==> src/rtl/cic_decimator_mc.sv <==
// Multi-channel CIC decimator: per-channel integrators, a shared comb stage, and an output FIFO.
// Latency: 2 edges from the frame-end sample to out_valid when the FIFO is empty.
// Backpressure: input is always accepted; a result that finds the FIFO full with no pop is dropped and sets overflow.
module cic_decimator_mc #(
    parameter int INPUT_WIDTH  = 5,
    parameter int OUTPUT_WIDTH = 32,
    parameter int NUM_STAGES   = 4,
    parameter int NUM_CH       = 2,
    parameter int MAX_DEC      = 64,
    parameter int DEFAULT_DEC  = 64,
    parameter int FIFO_DEPTH   = 4,
    localparam int CH_W  = (NUM_CH > 1) ? $clog2(NUM_CH) : 1,
    localparam int DEC_W = $clog2(MAX_DEC) + 1
) (
    input  logic                           clk,
    input  logic                           rst_n,
    input  logic [DEC_W-1:0]               cfg_dec,
    input  logic                           cfg_load,
    input  logic                           in_valid,
    input  logic [CH_W-1:0]                in_chan,
    input  logic signed [INPUT_WIDTH-1:0]  in_data,
    output logic                           out_valid,
    input  logic                           out_ready,
    output logic [CH_W-1:0]                out_chan,
    output logic signed [OUTPUT_WIDTH-1:0] out_data,
    output logic                           overflow
);
    // Internal width carries full CIC bit growth; integrators wrap modulo 2^IW by design.
    localparam int IW   = INPUT_WIDTH + NUM_STAGES * $clog2(MAX_DEC);
    localparam int AW   = (FIFO_DEPTH > 1) ? $clog2(FIFO_DEPTH) : 1;
    localparam int CW   = $clog2(FIFO_DEPTH + 1);

    localparam logic [DEC_W-1:0] DEC_MIN = DEC_W'(2);
    localparam logic [DEC_W-1:0] DEC_MAX = DEC_W'(MAX_DEC);
    localparam logic [DEC_W-1:0] DEC_RST = DEC_W'(DEFAULT_DEC);

    // State
    logic [DEC_W-1:0]     dec_q;
    logic [IW-1:0]        integ_q [NUM_CH][NUM_STAGES];
    logic [DEC_W-1:0]     cnt_q   [NUM_CH];
    logic [IW-1:0]        dly_q   [NUM_CH][NUM_STAGES];
    logic                 comb_go_q;
    logic [IW-1:0]        comb_in_q;
    logic [CH_W-1:0]      comb_ch_q;
    logic [OUTPUT_WIDTH-1:0] fifo_dat_q [FIFO_DEPTH];
    logic [CH_W-1:0]      fifo_ch_q  [FIFO_DEPTH];
    logic [AW-1:0]        wr_ptr_q, rd_ptr_q;
    logic [CW-1:0]        fill_q;
    logic                 overflow_q;

    // Next-state / combinational helpers
    logic [DEC_W-1:0]     dec_d;
    logic                 in_acc;
    logic                 frame_end;
    logic [IW-1:0]        integ_d [NUM_STAGES];
    logic [IW-1:0]        comb_stage_in [NUM_STAGES];
    logic [IW-1:0]        comb_res;
    logic                 fifo_full;
    logic                 pop;
    logic                 push_ok;

    // Clamp the requested ratio into the supported range 2..MAX_DEC.
    always_comb begin
        dec_d = cfg_dec;
        if (cfg_dec < DEC_MIN) dec_d = DEC_MIN;
        else if (cfg_dec > DEC_MAX) dec_d = DEC_MAX;
    end

    // A sample counts only when no soft-clear is happening and its channel tag exists.
    assign in_acc    = in_valid && !cfg_load && (int'(in_chan) < NUM_CH);
    assign frame_end = in_acc && (cnt_q[in_chan] == dec_q - DEC_W'(1));

    // Integrator cascade for the addressed channel: each stage adds the new value of the stage before.
    always_comb begin
        logic [IW-1:0] acc;
        acc = IW'($signed(in_data));
        for (int k = 0; k < NUM_STAGES; k++) begin
            acc        = integ_q[in_chan][k] + acc;
            integ_d[k] = acc;
        end
    end

    // Comb cascade for the channel latched at frame end, using that channel's delay registers.
    always_comb begin
        logic [IW-1:0] c;
        c = comb_in_q;
        for (int k = 0; k < NUM_STAGES; k++) begin
            comb_stage_in[k] = c;
            c = c - dly_q[comb_ch_q][k];
        end
        comb_res = c;
    end

    // Decimation ratio register: reloaded only by cfg_load.
    always_ff @(posedge clk or negedge rst_n) begin
        if (!rst_n) dec_q <= DEC_RST;
        else if (cfg_load) dec_q <= dec_d;
    end

    // Per-channel integrators and frame counters; frame end hands the last stage to the comb input.
    always_ff @(posedge clk or negedge rst_n) begin
        if (!rst_n) begin
            for (int c = 0; c < NUM_CH; c++) begin
                cnt_q[c] <= '0;
                for (int k = 0; k < NUM_STAGES; k++) integ_q[c][k] <= '0;
            end
            comb_go_q <= 1'b0;
            comb_in_q <= '0;
            comb_ch_q <= '0;
        end else if (cfg_load) begin
            for (int c = 0; c < NUM_CH; c++) begin
                cnt_q[c] <= '0;
                for (int k = 0; k < NUM_STAGES; k++) integ_q[c][k] <= '0;
            end
            comb_go_q <= 1'b0;
        end else begin
            comb_go_q <= frame_end;
            if (in_acc) begin
                for (int k = 0; k < NUM_STAGES; k++) integ_q[in_chan][k] <= integ_d[k];
                cnt_q[in_chan] <= frame_end ? '0 : cnt_q[in_chan] + DEC_W'(1);
            end
            if (frame_end) begin
                comb_in_q <= integ_d[NUM_STAGES-1];
                comb_ch_q <= in_chan;
            end
        end
    end

    // Comb delay registers advance once per completed frame of their channel.
    always_ff @(posedge clk or negedge rst_n) begin
        if (!rst_n) begin
            for (int c = 0; c < NUM_CH; c++)
                for (int k = 0; k < NUM_STAGES; k++) dly_q[c][k] <= '0;
        end else if (cfg_load) begin
            for (int c = 0; c < NUM_CH; c++)
                for (int k = 0; k < NUM_STAGES; k++) dly_q[c][k] <= '0;
        end else if (comb_go_q) begin
            for (int k = 0; k < NUM_STAGES; k++) dly_q[comb_ch_q][k] <= comb_stage_in[k];
        end
    end

    assign fifo_full = (fill_q == CW'(FIFO_DEPTH));
    assign out_valid = (fill_q != '0);
    assign pop       = out_valid && out_ready;
    assign push_ok   = comb_go_q && (!fifo_full || pop);

    // Output FIFO: a full FIFO still accepts a push when the head leaves in the same cycle.
    always_ff @(posedge clk or negedge rst_n) begin
        if (!rst_n) begin
            for (int i = 0; i < FIFO_DEPTH; i++) begin
                fifo_dat_q[i] <= '0;
                fifo_ch_q[i]  <= '0;
            end
            wr_ptr_q   <= '0;
            rd_ptr_q   <= '0;
            fill_q     <= '0;
            overflow_q <= 1'b0;
        end else if (cfg_load) begin
            wr_ptr_q   <= '0;
            rd_ptr_q   <= '0;
            fill_q     <= '0;
            overflow_q <= 1'b0;
        end else begin
            if (push_ok) begin
                fifo_dat_q[wr_ptr_q] <= OUTPUT_WIDTH'($signed(comb_res));
                fifo_ch_q[wr_ptr_q]  <= comb_ch_q;
                wr_ptr_q             <= (int'(wr_ptr_q) == FIFO_DEPTH - 1) ? '0 : wr_ptr_q + AW'(1);
            end
            if (pop) begin
                rd_ptr_q <= (int'(rd_ptr_q) == FIFO_DEPTH - 1) ? '0 : rd_ptr_q + AW'(1);
            end
            if (push_ok && !pop)      fill_q <= fill_q + CW'(1);
            else if (!push_ok && pop) fill_q <= fill_q - CW'(1);
            if (comb_go_q && !push_ok) overflow_q <= 1'b1;
        end
    end

    // Head entry is presented only while valid so idle outputs read as zero.
    assign out_data = out_valid ? $signed(fifo_dat_q[rd_ptr_q]) : '0;
    assign out_chan = out_valid ? fifo_ch_q[rd_ptr_q] : '0;
    assign overflow = overflow_q;

endmodule

==> config.mk <==
export PLATFORM = ihp-sg13g2
export DESIGN_NAME = cic_decimator_mc
export DESIGN_NICKNAME = d
export VERILOG_FILES = /design/src/rtl/cic_decimator_mc.sv
export SDC_FILE = /design/constraint.sdc
export NUM_CORES = 1
export LEC_CHECK = 0
export BUFFER_PORTS_ARGS = -buffer_cell sg13g2_buf_4
export CAP_MARGIN = 10
export CORE_UTILIZATION = 50
export DETAILED_ROUTE_END_ITERATION = 8
export GPL_ROUTABILITY_DRIVEN = 0
export GPL_TIMING_DRIVEN = 0
export PLACE_DENSITY = 0.69
export SLEW_MARGIN = 5
export SYNTH_ARGS = -nofsm -noshare
export SYNTH_HDL_FRONTEND = slang
export SYNTH_SLANG_ARGS = --single-unit
==> constraint.sdc <==
create_clock -name clk -period 13.3 [get_ports clk]
set_input_delay 1.33 -clock clk [delete_from_list [all_inputs] [get_ports clk]]
set_output_delay 1.33 -clock clk [all_outputs]
set_load 0.01 [all_outputs]
### Yosys cells after proc, flatten, opt, wreduce, memory -nomap -nowiden

Cells that the tools add are included.
W data, S select, Z words.

| storage, ports and cells | value |
|---|---|
| flip-flop bits (word level) | 656 |
| output and inout bits | 35 |

| cells by class | value |
|---|---|
| bitwise operators | 5 |
| muxes and demuxes | 71 |
| eq/ne operators | 4 |
| $add $sub $neg | 14 |
| magnitude comparators | 9 |
| reductions and logical operators | 24 |

Operators by type and width:

| operator | number |
|---|---|
| $bwmux W232 | 8 |
| $demux W116 S1 | 8 |
| $mux W116 | 8 |
| $mux W232 | 4 |
| $mux W87 | 2 |
| $bwmux W128 | 1 |
| $mux W32 | 4 |
| $add A29 B29 Y29 | 4 |
| $mux W58 | 2 |
| $sub A29 B29 Y29 | 4 |
| $bmux W32 S2 | 1 |
| $demux W32 S2 | 1 |
| $mux W29 | 2 |
| $mux W7 | 7 |
| $mux W14 | 2 |
| $bwmux W14 | 1 |
| $mux W2 | 6 |
| $logic_and A1 B1 Y1 | 10 |
| $reduce_bool A2 Y1 | 5 |
| $mux W3 | 3 |
| $add A7 B1 Y7 const B | 1 |
| $demux W7 S1 | 1 |
| $eq A7 B7 Y1 | 1 |
| $gt A7 B7 Y1 const B | 1 |
| other kinds (22) | 40 |

### Longest topological paths before layout

Gate-level depths: netlist of run 1.

| logic depth | value |
|---|---|
| depth in word-level cells | 11 |
| mapped depth | 45 |

### Worst setup path after synthesis of run 1

OpenSTA, ideal clock, no wires.

| timing path | value |
|---|---|
| path kind | input-to-reg |
| from | in in_chan |
| to | reg comb_in_q[28] |
| cell stages on the path | 44 |
| slack | 6.954 ns |
| data arrival time | 6.217 ns |
| setup time | 0.129 ns |
| cells stage by stage | buf_16 > mux2_1 > buf_4 > and2_1 > nor4_2 > or3_1 > buf_4 > mux2_1 > buf_2 > mux2_1 > buf_1 > nor2b_1 > a221oi_1 > buf_4 > or3_1 > and2_1 > buf_4 > a221oi_1 > [8 not listed] > o21ai_1 > nand3_1 > buf_4 > a221oi_1 > nor3_2 > a221oi_1 > nand3_1 > a221oi_1 > buf_4 > nand3b_1 > buf_1 > nand4_1 > a221oi_1 > nor2_2 > a221oi_1 > nor3_1 > xnor2_1 > o21ai_1 |

| on the way | value |
|---|---|
| longest elaborated chain between the ends | 8 |
| elaborated cells on any way between the ends | 14 |

RTL lines:

| what | RTL line | source |
|---|---|---|
| start: declaration | 20 | `input logic [CH_W-1:0] in_chan,` |
| $not A1 Y2 (not written as such) (*) | 71, 78 |  |
| $mux W116 (not written as such) (3 in series) | 78 | `acc = integ_q[in_chan][k] + acc;` |
| $add A29 B29 Y29 (4 in series) | 78 |  |
| end signal: assignment | 123 | `comb_in_q <= integ_d[NUM_STAGES-1];` |
| end: declaration | 43 | `logic [IW-1:0] comb_in_q;` |

Mark *: on every way between the ends. The rest lies on a longest branch, timed or not. The select of a mux whose other input is x is not followed.
A chain may end at the register's enable or synchronous reset.

### Worst setup path in the final report of run 1

| timing path | value |
|---|---|
| from | reg comb_ch_q |
| to | reg dly_q[173] (netlist name) |

| on the way | value |
|---|---|
| longest elaborated chain between the ends | 10 |
| elaborated cells on any way between the ends | 21 |

RTL lines:

| what | RTL line | source |
|---|---|---|
| start: declaration | 44 | `logic [CH_W-1:0] comb_ch_q;` |
| start signal: assignment | 124 | `comb_ch_q <= in_chan;` |
| $not A1 Y2 (not written as such) (*) | 89, 138 |  |
| $mux W116 (3 in series) | -- |  |
| $sub A29 B29 Y29 | 89 | `c = c - dly_q[comb_ch_q][k];` |
| $sub A29 B29 Y29 or $bwmux W232 (tied branches) (2 in series) | 89, 138 |  |
| $bwmux W232 (*) | 138 | `for (int k = 0; k < NUM_STAGES; k++) dly_q[comb_ch_q][k] <= comb_stage_in[k];` |
| $mux W232 (*) | 137 | `end else if (comb_go_q) begin` |
| $mux W232 (*) | 134 | `end else if (cfg_load) begin` |

Marked as above.

==> flow_metrics.env, run 1 <==
export IMPL_status="complete, but fails checks"
export IMPL_violations="fanout limit"
export IMPL_firstDrtPassIters=6
export IMPL_max_freq_mhz=87.1
export IMPL_synth_seq_cells=644
export IMPL_drv_slew=0
export IMPL_hpwl_um=135000
export IMPL_io_pins=53
export IMPL_fp_dieW_um=423
export IMPL_crit_path_max_fanout=8
export IMPL_antenna_found_initial=0
export IMPL_crit_required_ps=13500
export IMPL_pwr_share_comb_pct=29.9
export IMPL_pwr_share_seq_pct=42.7
export IMPL_clkTransAtPathRegs_ps=20
export IMPL_clock_skew_ps=25.1
export IMPL_core_um2=149000
export IMPL_area_growth_pct=10.9
export IMPL_synth_warnings=1
export IMPL_root_buffer="buf_16"
export IMPL_pwr_share_clk_pct=27.4
export IMPL_drv_fanout=1
export IMPL_h_tree_depth=4
export IMPL_avgRoutedWirePerCell_um=31.1
export IMPL_die_h_um=423
export IMPL_p_sw_uw=1940
export IMPL_slowest_delay_ps=330
export IMPL_worstPathArrival_ps=11680
export IMPL_vdd_drop_max_v=0.00502
export IMPL_wl_um=171000
export IMPL_final_cell_mix="buf_1 (808), dfrbpq_1 (644), nand2_1 (598), o21ai_1 (584), xnor2_1 (318)"
export IMPL_vias_per_cell=6.82
export IMPL_synth_area_leader_cell="dfrbpq_1"
export IMPL_setup_viol=0
export IMPL_holdBufCountCts=0
export IMPL_highest_signal_layer="Metal5"
export IMPL_maxSlewHeadroom_pct=76.0
export IMPL_cp_start_kind="flop"
export IMPL_netSwitchingFraction_pct=28.5
export IMPL_taps=0
export IMPL_netlist_area_leader_share_pct=42.0
export IMPL_synthCells=4994
export IMPL_cts_tree="done"
export IMPL_initial_core_util_pct=50.3
export IMPL_drc=0
export IMPL_grt_use_total_pct=12.1
export IMPL_synth_avg_cell_area_um2=15.0
export IMPL_crit_path_frequent_cell="buf_1"
export IMPL_syn_cell_area_um2=75100
export IMPL_mostFrequentLayoutCell="buf_1"
export IMPL_cp_top_family="buffers and inverters"
export IMPL_tns_ps=0
export IMPL_period_needed_ps=11480
export IMPL_crit_buf_inv=49
export IMPL_overflow=0
export IMPL_tightestPinTransition_ps=601
export IMPL_p_leak_uw=4.60
export IMPL_power_internal_uw=4870
export IMPL_grt_max_degree=17
export IMPL_die_area_um2=179000
export IMPL_hold_class="flop to flop"
export IMPL_period_share_pct=86.3
export IMPL_yosysUniqueCellTypes=36
export IMPL_synth_nets=5012
export IMPL_clkLatencyLatePin_ps=360
export IMPL_drive_gt1_share_pct=5.45
export IMPL_num_nets_final=5486
export IMPL_cp_end_kind="flop"
export IMPL_drt_iter0_markers=2476
export IMPL_io_buffers=45
export IMPL_cp_slowest_cell="buf_1"
export IMPL_clock_path_buffers=3
export IMPL_vias=37400
export IMPL_cts_buffers=98
export IMPL_hold_viol_final=0
export IMPL_rsz0062_at_grt="false"
export IMPL_ys_flop_type="dfrbpq_1"
export IMPL_cap_violations=0
export IMPL_ant_nets=0
export IMPL_cts_resized=0
export IMPL_post_route_util_pct=55.8
export IMPL_cts_setup_buffers=0
export IMPL_ys_seq_area_share_pct=42.0
export IMPL_grt_pass1_wl_um=258000
export IMPL_crit_type="flop to flop"
export IMPL_wl_metal2_um=89700
export IMPL_wl_metal3_um=69900
export IMPL_route_metal4_wl_um=11000
export IMPL_synthTopCellsByArea="dfrbpq_1 (42%), o21ai_1 (7.1%), xnor2_1 (6.1%), nand2_1 (5.8%), mux2_1 (4.9%)"
export IMPL_cts_sinks=644
export IMPL_power_density_nw_per_um2=81.9
export IMPL_grt_pass1_vias=36000
export IMPL_row_count=102
## sequential cells by signal, summed over array words and instances, names as in the netlist
name        count
cnt_q          14
comb_ch_q       1
comb_go_q       1
comb_in_q      29
dec_q           7
dly_q         232
fifo_ch_q       4
fifo_dat_q    116
fill_q          3
integ_q       232
overflow        1
rd_ptr_q        2
wr_ptr_q        2
## power groups by stage
stage,logic [uW],clock network [uW],registers [uW]
final,2040,1870,2910
after global routing,2240,1930,2920
after CTS,2020,1860,2910
after detailed placement,2010,0,2930
after global placement,1920,0,2970
after floorplan,1510,0,2920
## cell type report
class,instances,area [um2]
multi-input combinational,3490,37300
clock buffer,113,5130
inverter,268,1460
timing repair buffer,374,3040
antenna,1,5.44
sequential,644,31500
buffer,592,4800
fill,8150,65900
clock inverter,1,10.9
## cell usage after synthesis, types with 10 or more instances
cell type / instances
buf_2: 75
and3_1: 28
a21oi_1: 248
dfrbpq_1: 644
and2_1: 135
nor2_1: 222
xnor2_1: 318
or2_1: 51
nand4_1: 46
or3_1: 29
nor2b_1: 126
buf_1: 479
nand2b_1: 55
a221oi_1: 82
a21o_1: 100
nor4_1: 49
and4_1: 18
nor3_1: 89
inv_1: 268
nand3b_1: 15
or4_1: 17
mux4_1: 32
xor2_1: 110
nand3_1: 90
mux2_1: 204
buf_4: 30
o21ai_1: 584
nand2_1: 598
nor3_2: 10
a22oi_1: 217
## per-layer routing
layer	global-route usage [%]	up-vias
Metal3	17.9	1235
Metal2	31.3	17700
Metal5	0	-
Metal4	0.713	16
Metal1	-	18400
## kinds of logic after synthesis
family / after synthesis / share of synthesized area, %
mux: 236 / 6.55
buf+inv: 860 / 8.34
simple gates: 1589 / 18.2
compound gates: 1237 / 16.6
xor+xnor: 428 / 8.27
flops: 644 / 42.0
## path summary, 6_finish.rpt
kind | startpoint | to | slack [ps] | depth (start not counted)
min in group asynchronous | rst_n | dec_q[6] | 1760 | 3
min reg2reg | fifo_dat_q[42] | fifo_dat_q[42] | 280 | 2
max reg2reg | comb_ch_q | dly_q[173] | 1820 | 53
max | comb_ch_q | dly_q[173] | 1820 | 53
min | fifo_dat_q[42] | fifo_dat_q[42] | 280 | 2
max in group asynchronous | rst_n | comb_in_q[0] | 10400 | 7
## worst min-delay path: stages (launching register included)
cell	delay, ps
dfrbpq_1	170
nand2_1	30
o21ai_1	40
## through the flow
| stage | setup WS (ps) | hold slack, ps | cell area, um2 | total power [uW] | cells |
|---|---|---|---|---|---|
| after floorplan | 6950 | 260 | 75100 | 4430 | 4994 |
| after global placement | 5660 | 270 | 75700 | 4880 | 5039 |
| after detailed placement | 1650 | 275 | 78100 | 4940 | 5368 |
| after CTS | 1630 | 281 | 83300 | 6790 | 5482 |
| after global routing | 890 | 290 | 83300 | 7100 | 5482 |
| final | 1820 | 279 | 83300 | 6820 | 5483 |
Note: power is estimated with default switching activity, not from simulation.
==> run 2: changes to the inputs <==
--- a/config.mk
+++ b/config.mk
@@ -12,6 +12,7 @@
 export GPL_ROUTABILITY_DRIVEN = 0
 export GPL_TIMING_DRIVEN = 0
 export PLACE_DENSITY = 0.69
+export REMOVE_ABC_BUFFERS = 1
 export SLEW_MARGIN = 5
 export SYNTH_ARGS = -nofsm -noshare
 export SYNTH_HDL_FRONTEND = slang
==> run 2 against run 1 <==
  * Sequential share of layout area up 1.8 points
  * Largest cell class unchanged
  * Non-clock buffer count is 460 lower
  * Critical path type is now primary input to flop
  * Critical endpoint is now integ_q[28]
  * Core utilization shrank 2.5 points
  * Count of clock-buffer cells in the layout unchanged
  * Final cell count fell by 8.4%
  * The run still ends with fanout limit unresolved
==> flow_metrics.env, run 2 (synthesized netlist as in run 1, its figures left out) <==
export IMPL_status="complete, but fails checks"
export IMPL_violations="fanout limit"
export IMPL_overflow=0
export IMPL_maxSlewHeadroom_pct=72.7
export IMPL_cap_violations=0
export IMPL_num_nets_final=5026
export IMPL_die_h_um=423
export IMPL_avgRoutedWirePerCell_um=27.6
export IMPL_initial_core_util_pct=50.3
export IMPL_vdd_drop_max_v=0.00336
export IMPL_row_count=102
export IMPL_area_growth_pct=5.84
export IMPL_core_um2=149000
export IMPL_crit_type="primary input to flop"
export IMPL_cp_slowest_cell="a221oi_1"
export IMPL_power_density_nw_per_um2=82.3
export IMPL_firstDrtPassIters=5
export IMPL_vias=34100
export IMPL_grt_use_total_pct=9.89
export IMPL_drv_slew=0
export IMPL_tightestPinTransition_ps=686
export IMPL_drc=0
export IMPL_die_area_um2=179000
export IMPL_io_pins=53
export IMPL_hold_class="flop to flop"
export IMPL_hpwl_um=104000
export IMPL_period_share_pct=64.6
export IMPL_hold_viol_final=0
export IMPL_grt_max_degree=17
export IMPL_clkTransAtPathRegs_ps=20
export IMPL_crit_required_ps=13510
export IMPL_crit_path_max_fanout=8
export IMPL_largest_registers="dly_q x232, integ_q x232, fifo_dat_q x116"
export IMPL_p_leak_uw=4.81
export IMPL_drt_iter0_markers=1791
export IMPL_setup_viol=0
export IMPL_diodes=0
export IMPL_grt_pass1_vias=34100
export IMPL_cts_tree="done"
export IMPL_root_buffer="buf_16"
export IMPL_mostFrequentLayoutCell="dfrbpq_1"
export IMPL_grt_pass1_wl_um=220000
export IMPL_antenna_found_initial=0
export IMPL_h_tree_depth=4
export IMPL_cts_resized=0
export IMPL_worstPathArrival_ps=8810
export IMPL_cts_buffers=98
export IMPL_ant_nets=0
export IMPL_clkLatencyLatePin_ps=350
export IMPL_cts_sinks=644
export IMPL_fin_area_um2=79500
export IMPL_clock_skew_ps=13.8
export IMPL_taps=0
export IMPL_period_needed_ps=8590
export IMPL_final_cell_mix="dfrbpq_1 (644), nand2_1 (598), o21ai_1 (584), buf_1 (454), xnor2_1 (318)"
export IMPL_max_freq_mhz=116
export IMPL_holdBufCountCts=0
export IMPL_clock_path_buffers=3
export IMPL_wl_um=139000
export IMPL_fp_dieW_um=423
export IMPL_drive_gt1_share_pct=3.84
export IMPL_rsz0062_at_grt="false"
export IMPL_drv_fanout=1
export IMPL_placed_area_um2=74300
export IMPL_vias_per_cell=6.79
export IMPL_cts_setup_buffers=0
export IMPL_tns_ps=0
export IMPL_slowest_delay_ps=360
export IMPL_io_buffers=52
export IMPL_cp_start_kind="primary input"
export IMPL_cp_end_kind="flop"
export IMPL_crit_path_frequent_cell="buf_1"
run 2: cell count changes in the layout (fill, tap and decap cells not counted):
cell	previous run	this run
buf_2	75	0
antennanp	1	0
buf_16	114	113
buf_4	75	52
buf_8	7	0
buf_1	808	454
run 2: final timing paths:
kind | slack (ps) | startpoint | endpoint | cells after the start
max in group asynchronous | 10760 | rst_n | integ_q[197] | 6
min in group asynchronous | 1540 | rst_n | fifo_dat_q[85] | 3
worst max-delay path | 4710 | in_chan | integ_q[28] | 39
worst max register to register | 6310 | integ_q[203] | integ_q[28] | 32
worst min-delay path | 280 | dly_q[170] | dly_q[170] | 2
worst min register to register | 280 | dly_q[170] | dly_q[170] | 2
run 2: critical path, delay by kind of cell:
family	cells	cell delay [ps]
XOR/XNOR	5	960
AND/OR/NAND/NOR	8	1340
AO/OA/AOI/OAI	15	3180
buffers and inverters	11	1980
run 2: per-stage QoR:
step / utilization [%] / hold slack [ps] / power, uW / worst slack, ps / instances
after floorplan: - / 260 / 4310 / 5820 / 4402
after global placement: 47.6 / 269 / 4680 / 3370 / 4454
after detailed placement: 49.8 / 275 / 4680 / 4370 / 4908
after CTS: 53.3 / 282 / 6530 / 4740 / 5022
after global routing: 53.3 / 289 / 6820 / 3870 / 5022
final: 53.3 / 279 / 6540 / 4710 / 5022
run 2: cell type report:
class / instances / area [um2]
Fill cell: 8243 / 69700
Sequential cell: 644 / 31500
Timing Repair Buffer: 506 / 4050
Multi-Input combinational cell: 3490 / 37300
Clock buffer: 113 / 5130
Clock inverter: 1 / 10.9
Inverter: 268 / 1460
run 2: where the power goes:
part	internal (uW)	total, uW	switching (uW)
Clock	1230	1850	612
Sequential	2860	2950	84.8
Combinational	663	1740	1080
run 2: routing by layer:
metal   GRT usage, %  part of all wire, %  wire length [um]
Metal5             0                0.056                77
Metal3          15.8                   44             61000
Metal2          24.5                   53             73000
Metal4        0.0606                  3.4              4690
==> run 3: changes to the inputs <==
--- a/config.mk
+++ b/config.mk
@@ -11,7 +11,7 @@
 export DETAILED_ROUTE_END_ITERATION = 8
 export GPL_ROUTABILITY_DRIVEN = 0
 export GPL_TIMING_DRIVEN = 0
-export PLACE_DENSITY = 0.69
+export PLACE_DENSITY = 0.72
 export REMOVE_ABC_BUFFERS = 1
 export SLEW_MARGIN = 5
 export SYNTH_ARGS = -nofsm -noshare
==> constraint.sdc (replaced) <==
create_clock -name clk -period 7.03 [get_ports clk]
set_input_delay 0.703 -clock clk [delete_from_list [all_inputs] [get_ports clk]]
set_output_delay 0.703 -clock clk [all_outputs]
set_load 0.01 [all_outputs]
==> run 3 against run 2 <==
  * The flow still finishes with violations (fanout limit)
  * Clock skew down 1.2 ps
  * Sequential cell count stayed put
  * First-iteration DRC count is 15% higher
  * Worst setup slack got worse by 4400 ps
  * Core utilization rose by 0.45 points
  * Routed wire length up 0.76%
==> flow_metrics.env, run 3 (synthesized netlist as in run 1, its figures left out) <==
export IMPL_crit_type="primary input to flop"
export IMPL_die_area_um2=179000
export IMPL_reg2reg_depth=39
export IMPL_r2r_end="fifo_dat_q[126]"
export IMPL_final_cell_mix="dfrbpq_1 (644), nand2_1 (598), o21ai_1 (584), buf_1 (498), xnor2_1 (318)"
export IMPL_hold_class="flop to flop"
export IMPL_clock_path_buffers=3
export IMPL_diodes=0
export IMPL_drive_gt1_share_pct=4.55
export IMPL_drc=0
export IMPL_tns_ps=0
export IMPL_antenna_found_initial=1
export IMPL_holdBufCountCts=0
export IMPL_vias_per_cell=6.81
export IMPL_period_needed_ps=6720
export IMPL_die_h_um=423
export IMPL_h_tree_depth=4
export IMPL_crit_path_max_fanout=8
export IMPL_io_pins=53
export IMPL_cts_sinks=644
export IMPL_core_um2=149000
export IMPL_worstPathArrival_ps=6940
export IMPL_status="complete, but fails checks"
export IMPL_placed_area_um2=74400
export IMPL_post_route_util_pct=53.7
export IMPL_mostFrequentLayoutCell="dfrbpq_1"
export IMPL_route_metal4_wl_um=4850
export IMPL_hold_viol_final=0
export IMPL_wl_metal2_um=73600
export IMPL_crit_required_ps=7250
export IMPL_root_buffer="buf_16"
export IMPL_drt_iter0_markers=2063
export IMPL_wl_metal3_um=61200
export IMPL_wl_um=140000
export IMPL_slowest_delay_ps=250
export IMPL_rrSetupSlack_ps=530
export IMPL_dp_slack_ps=-1150
export IMPL_p_leak_uw=4.79
export IMPL_area_growth_pct=6.73
export IMPL_cap_violations=0
export IMPL_worstSetupEndpoint="integ_q[28]"
export IMPL_violations="fanout limit"
export IMPL_grt_pass1_wl_um=221000
export IMPL_cts_buffers=98
export IMPL_grtUsagemetal2_pct=24.4
export IMPL_largest_registers="dly_q x232, integ_q x232, fifo_dat_q x116"
export IMPL_cp_slowest_cell="a221oi_1"
export IMPL_ant_nets=0
export IMPL_fin_area_um2=80100
export IMPL_overflow=0
export IMPL_fillers=8118
export IMPL_grt_metal4_usage_pct=0.0792
export IMPL_tightestPinTransition_ps=586
export IMPL_drv_fanout=1
export IMPL_power_density_nw_per_um2=155
export IMPL_cts_tree="done"
export IMPL_vdd_drop_max_v=0.00353
export IMPL_fp_dieW_um=423
export IMPL_worst_slack_ps=306
export IMPL_cp_end_kind="flop"
export IMPL_clkLatencyLatePin_ps=350
export IMPL_row_count=102
export IMPL_cp_start_kind="primary input"
export IMPL_grt_pass1_vias=34100
export IMPL_finalNonFillerCells=5097
export IMPL_initial_core_util_pct=50.3
export IMPL_firstDrtPassIters=5
export IMPL_vias=34700
export IMPL_cp_startpoint="in_chan"
export IMPL_busiest_layer="Metal2"
export IMPL_avgRoutedWirePerCell_um=27.4
export IMPL_grt_util_metal3_pct=15.8
export IMPL_clock_skew_ps=12.7
export IMPL_clkTransAtPathRegs_ps=20
export IMPL_drv_slew=0
export IMPL_max_freq_mhz=149
export IMPL_maxSlewHeadroom_pct=76.6
export IMPL_setup_viol=0
export IMPL_taps=0
export IMPL_period_share_pct=95.6
export IMPL_reg2reg_from="comb_ch_q"
export IMPL_grt_max_degree=17
export IMPL_hpwl_um=104000
export IMPL_grt_use_total_pct=9.88
export IMPL_io_buffers=52
export IMPL_num_nets_final=5101
export IMPL_placed_cells=4915
run 3: timing repair:
action | CTS | global route
pin swaps | 7 | 36
gates resized for setup | 3 | 20
setup buffers | 11 | 57
endpoints found under the setup margin | 24 | 56
run 3: worst min-delay path by stage:
stage | startpoint | endpoint | cells after the start
global route | dly_q[198] | dly_q[198] | 2
global placement | dly_q[167] | dly_q[167] | 2
CTS | dly_q[198] | dly_q[198] | 2
floorplan | dly_q[116] | dly_q[116] | 2
finish | integ_q[121] | integ_q[121] | 2
detailed placement | dly_q[198] | dly_q[198] | 2
run 3: worst max-delay path: cells and delay by family:
kind,cells,cell delay [ps]
compound gates,15,2360
xor+xnor,5,790
simple gates,8,1010
buf+inv,15,2080
run 3: cell type report:
| cell class | instances | area, um2 | area share [%] |
|---|---|---|---|
| flip-flops and latches | 644 | 31500 | 39.4 |
| clock inverters | 1 | 10.9 | 0.0136 |
| multi-input cells | 3490 | 37300 | 46.6 |
| clock buffers | 113 | 5130 | 6.40 |
| repair buffers | 581 | 4660 | 5.82 |
| inverters | 268 | 1460 | 1.82 |
run 3: through the flow:
| stage | hold WS (ps) | power [uW] |
|---|---|---|
| 2_1_floorplan | 260 | 8150 |
| 5_1_grt | 290 | 13000 |
| 3_3_place_gp | 269 | 8840 |
| 3_5_place_dp | 274 | 8860 |
| 6_report | 280 | 12500 |
| 4_1_cts | 281 | 12400 |
run 3: routing by layer:
layer / part of all wire, % / vias to the layer above
Metal5: 0.047 / -
Metal4: 3.5 / 7
Metal3: 44 / 804
Metal2: 53 / 16300
Metal1: - / 17600
run 3: power by group:
group / switching, uW / internal, uW
registers: 159 / 5420
clock network: 1150 / 2330
logic: 2080 / 1320
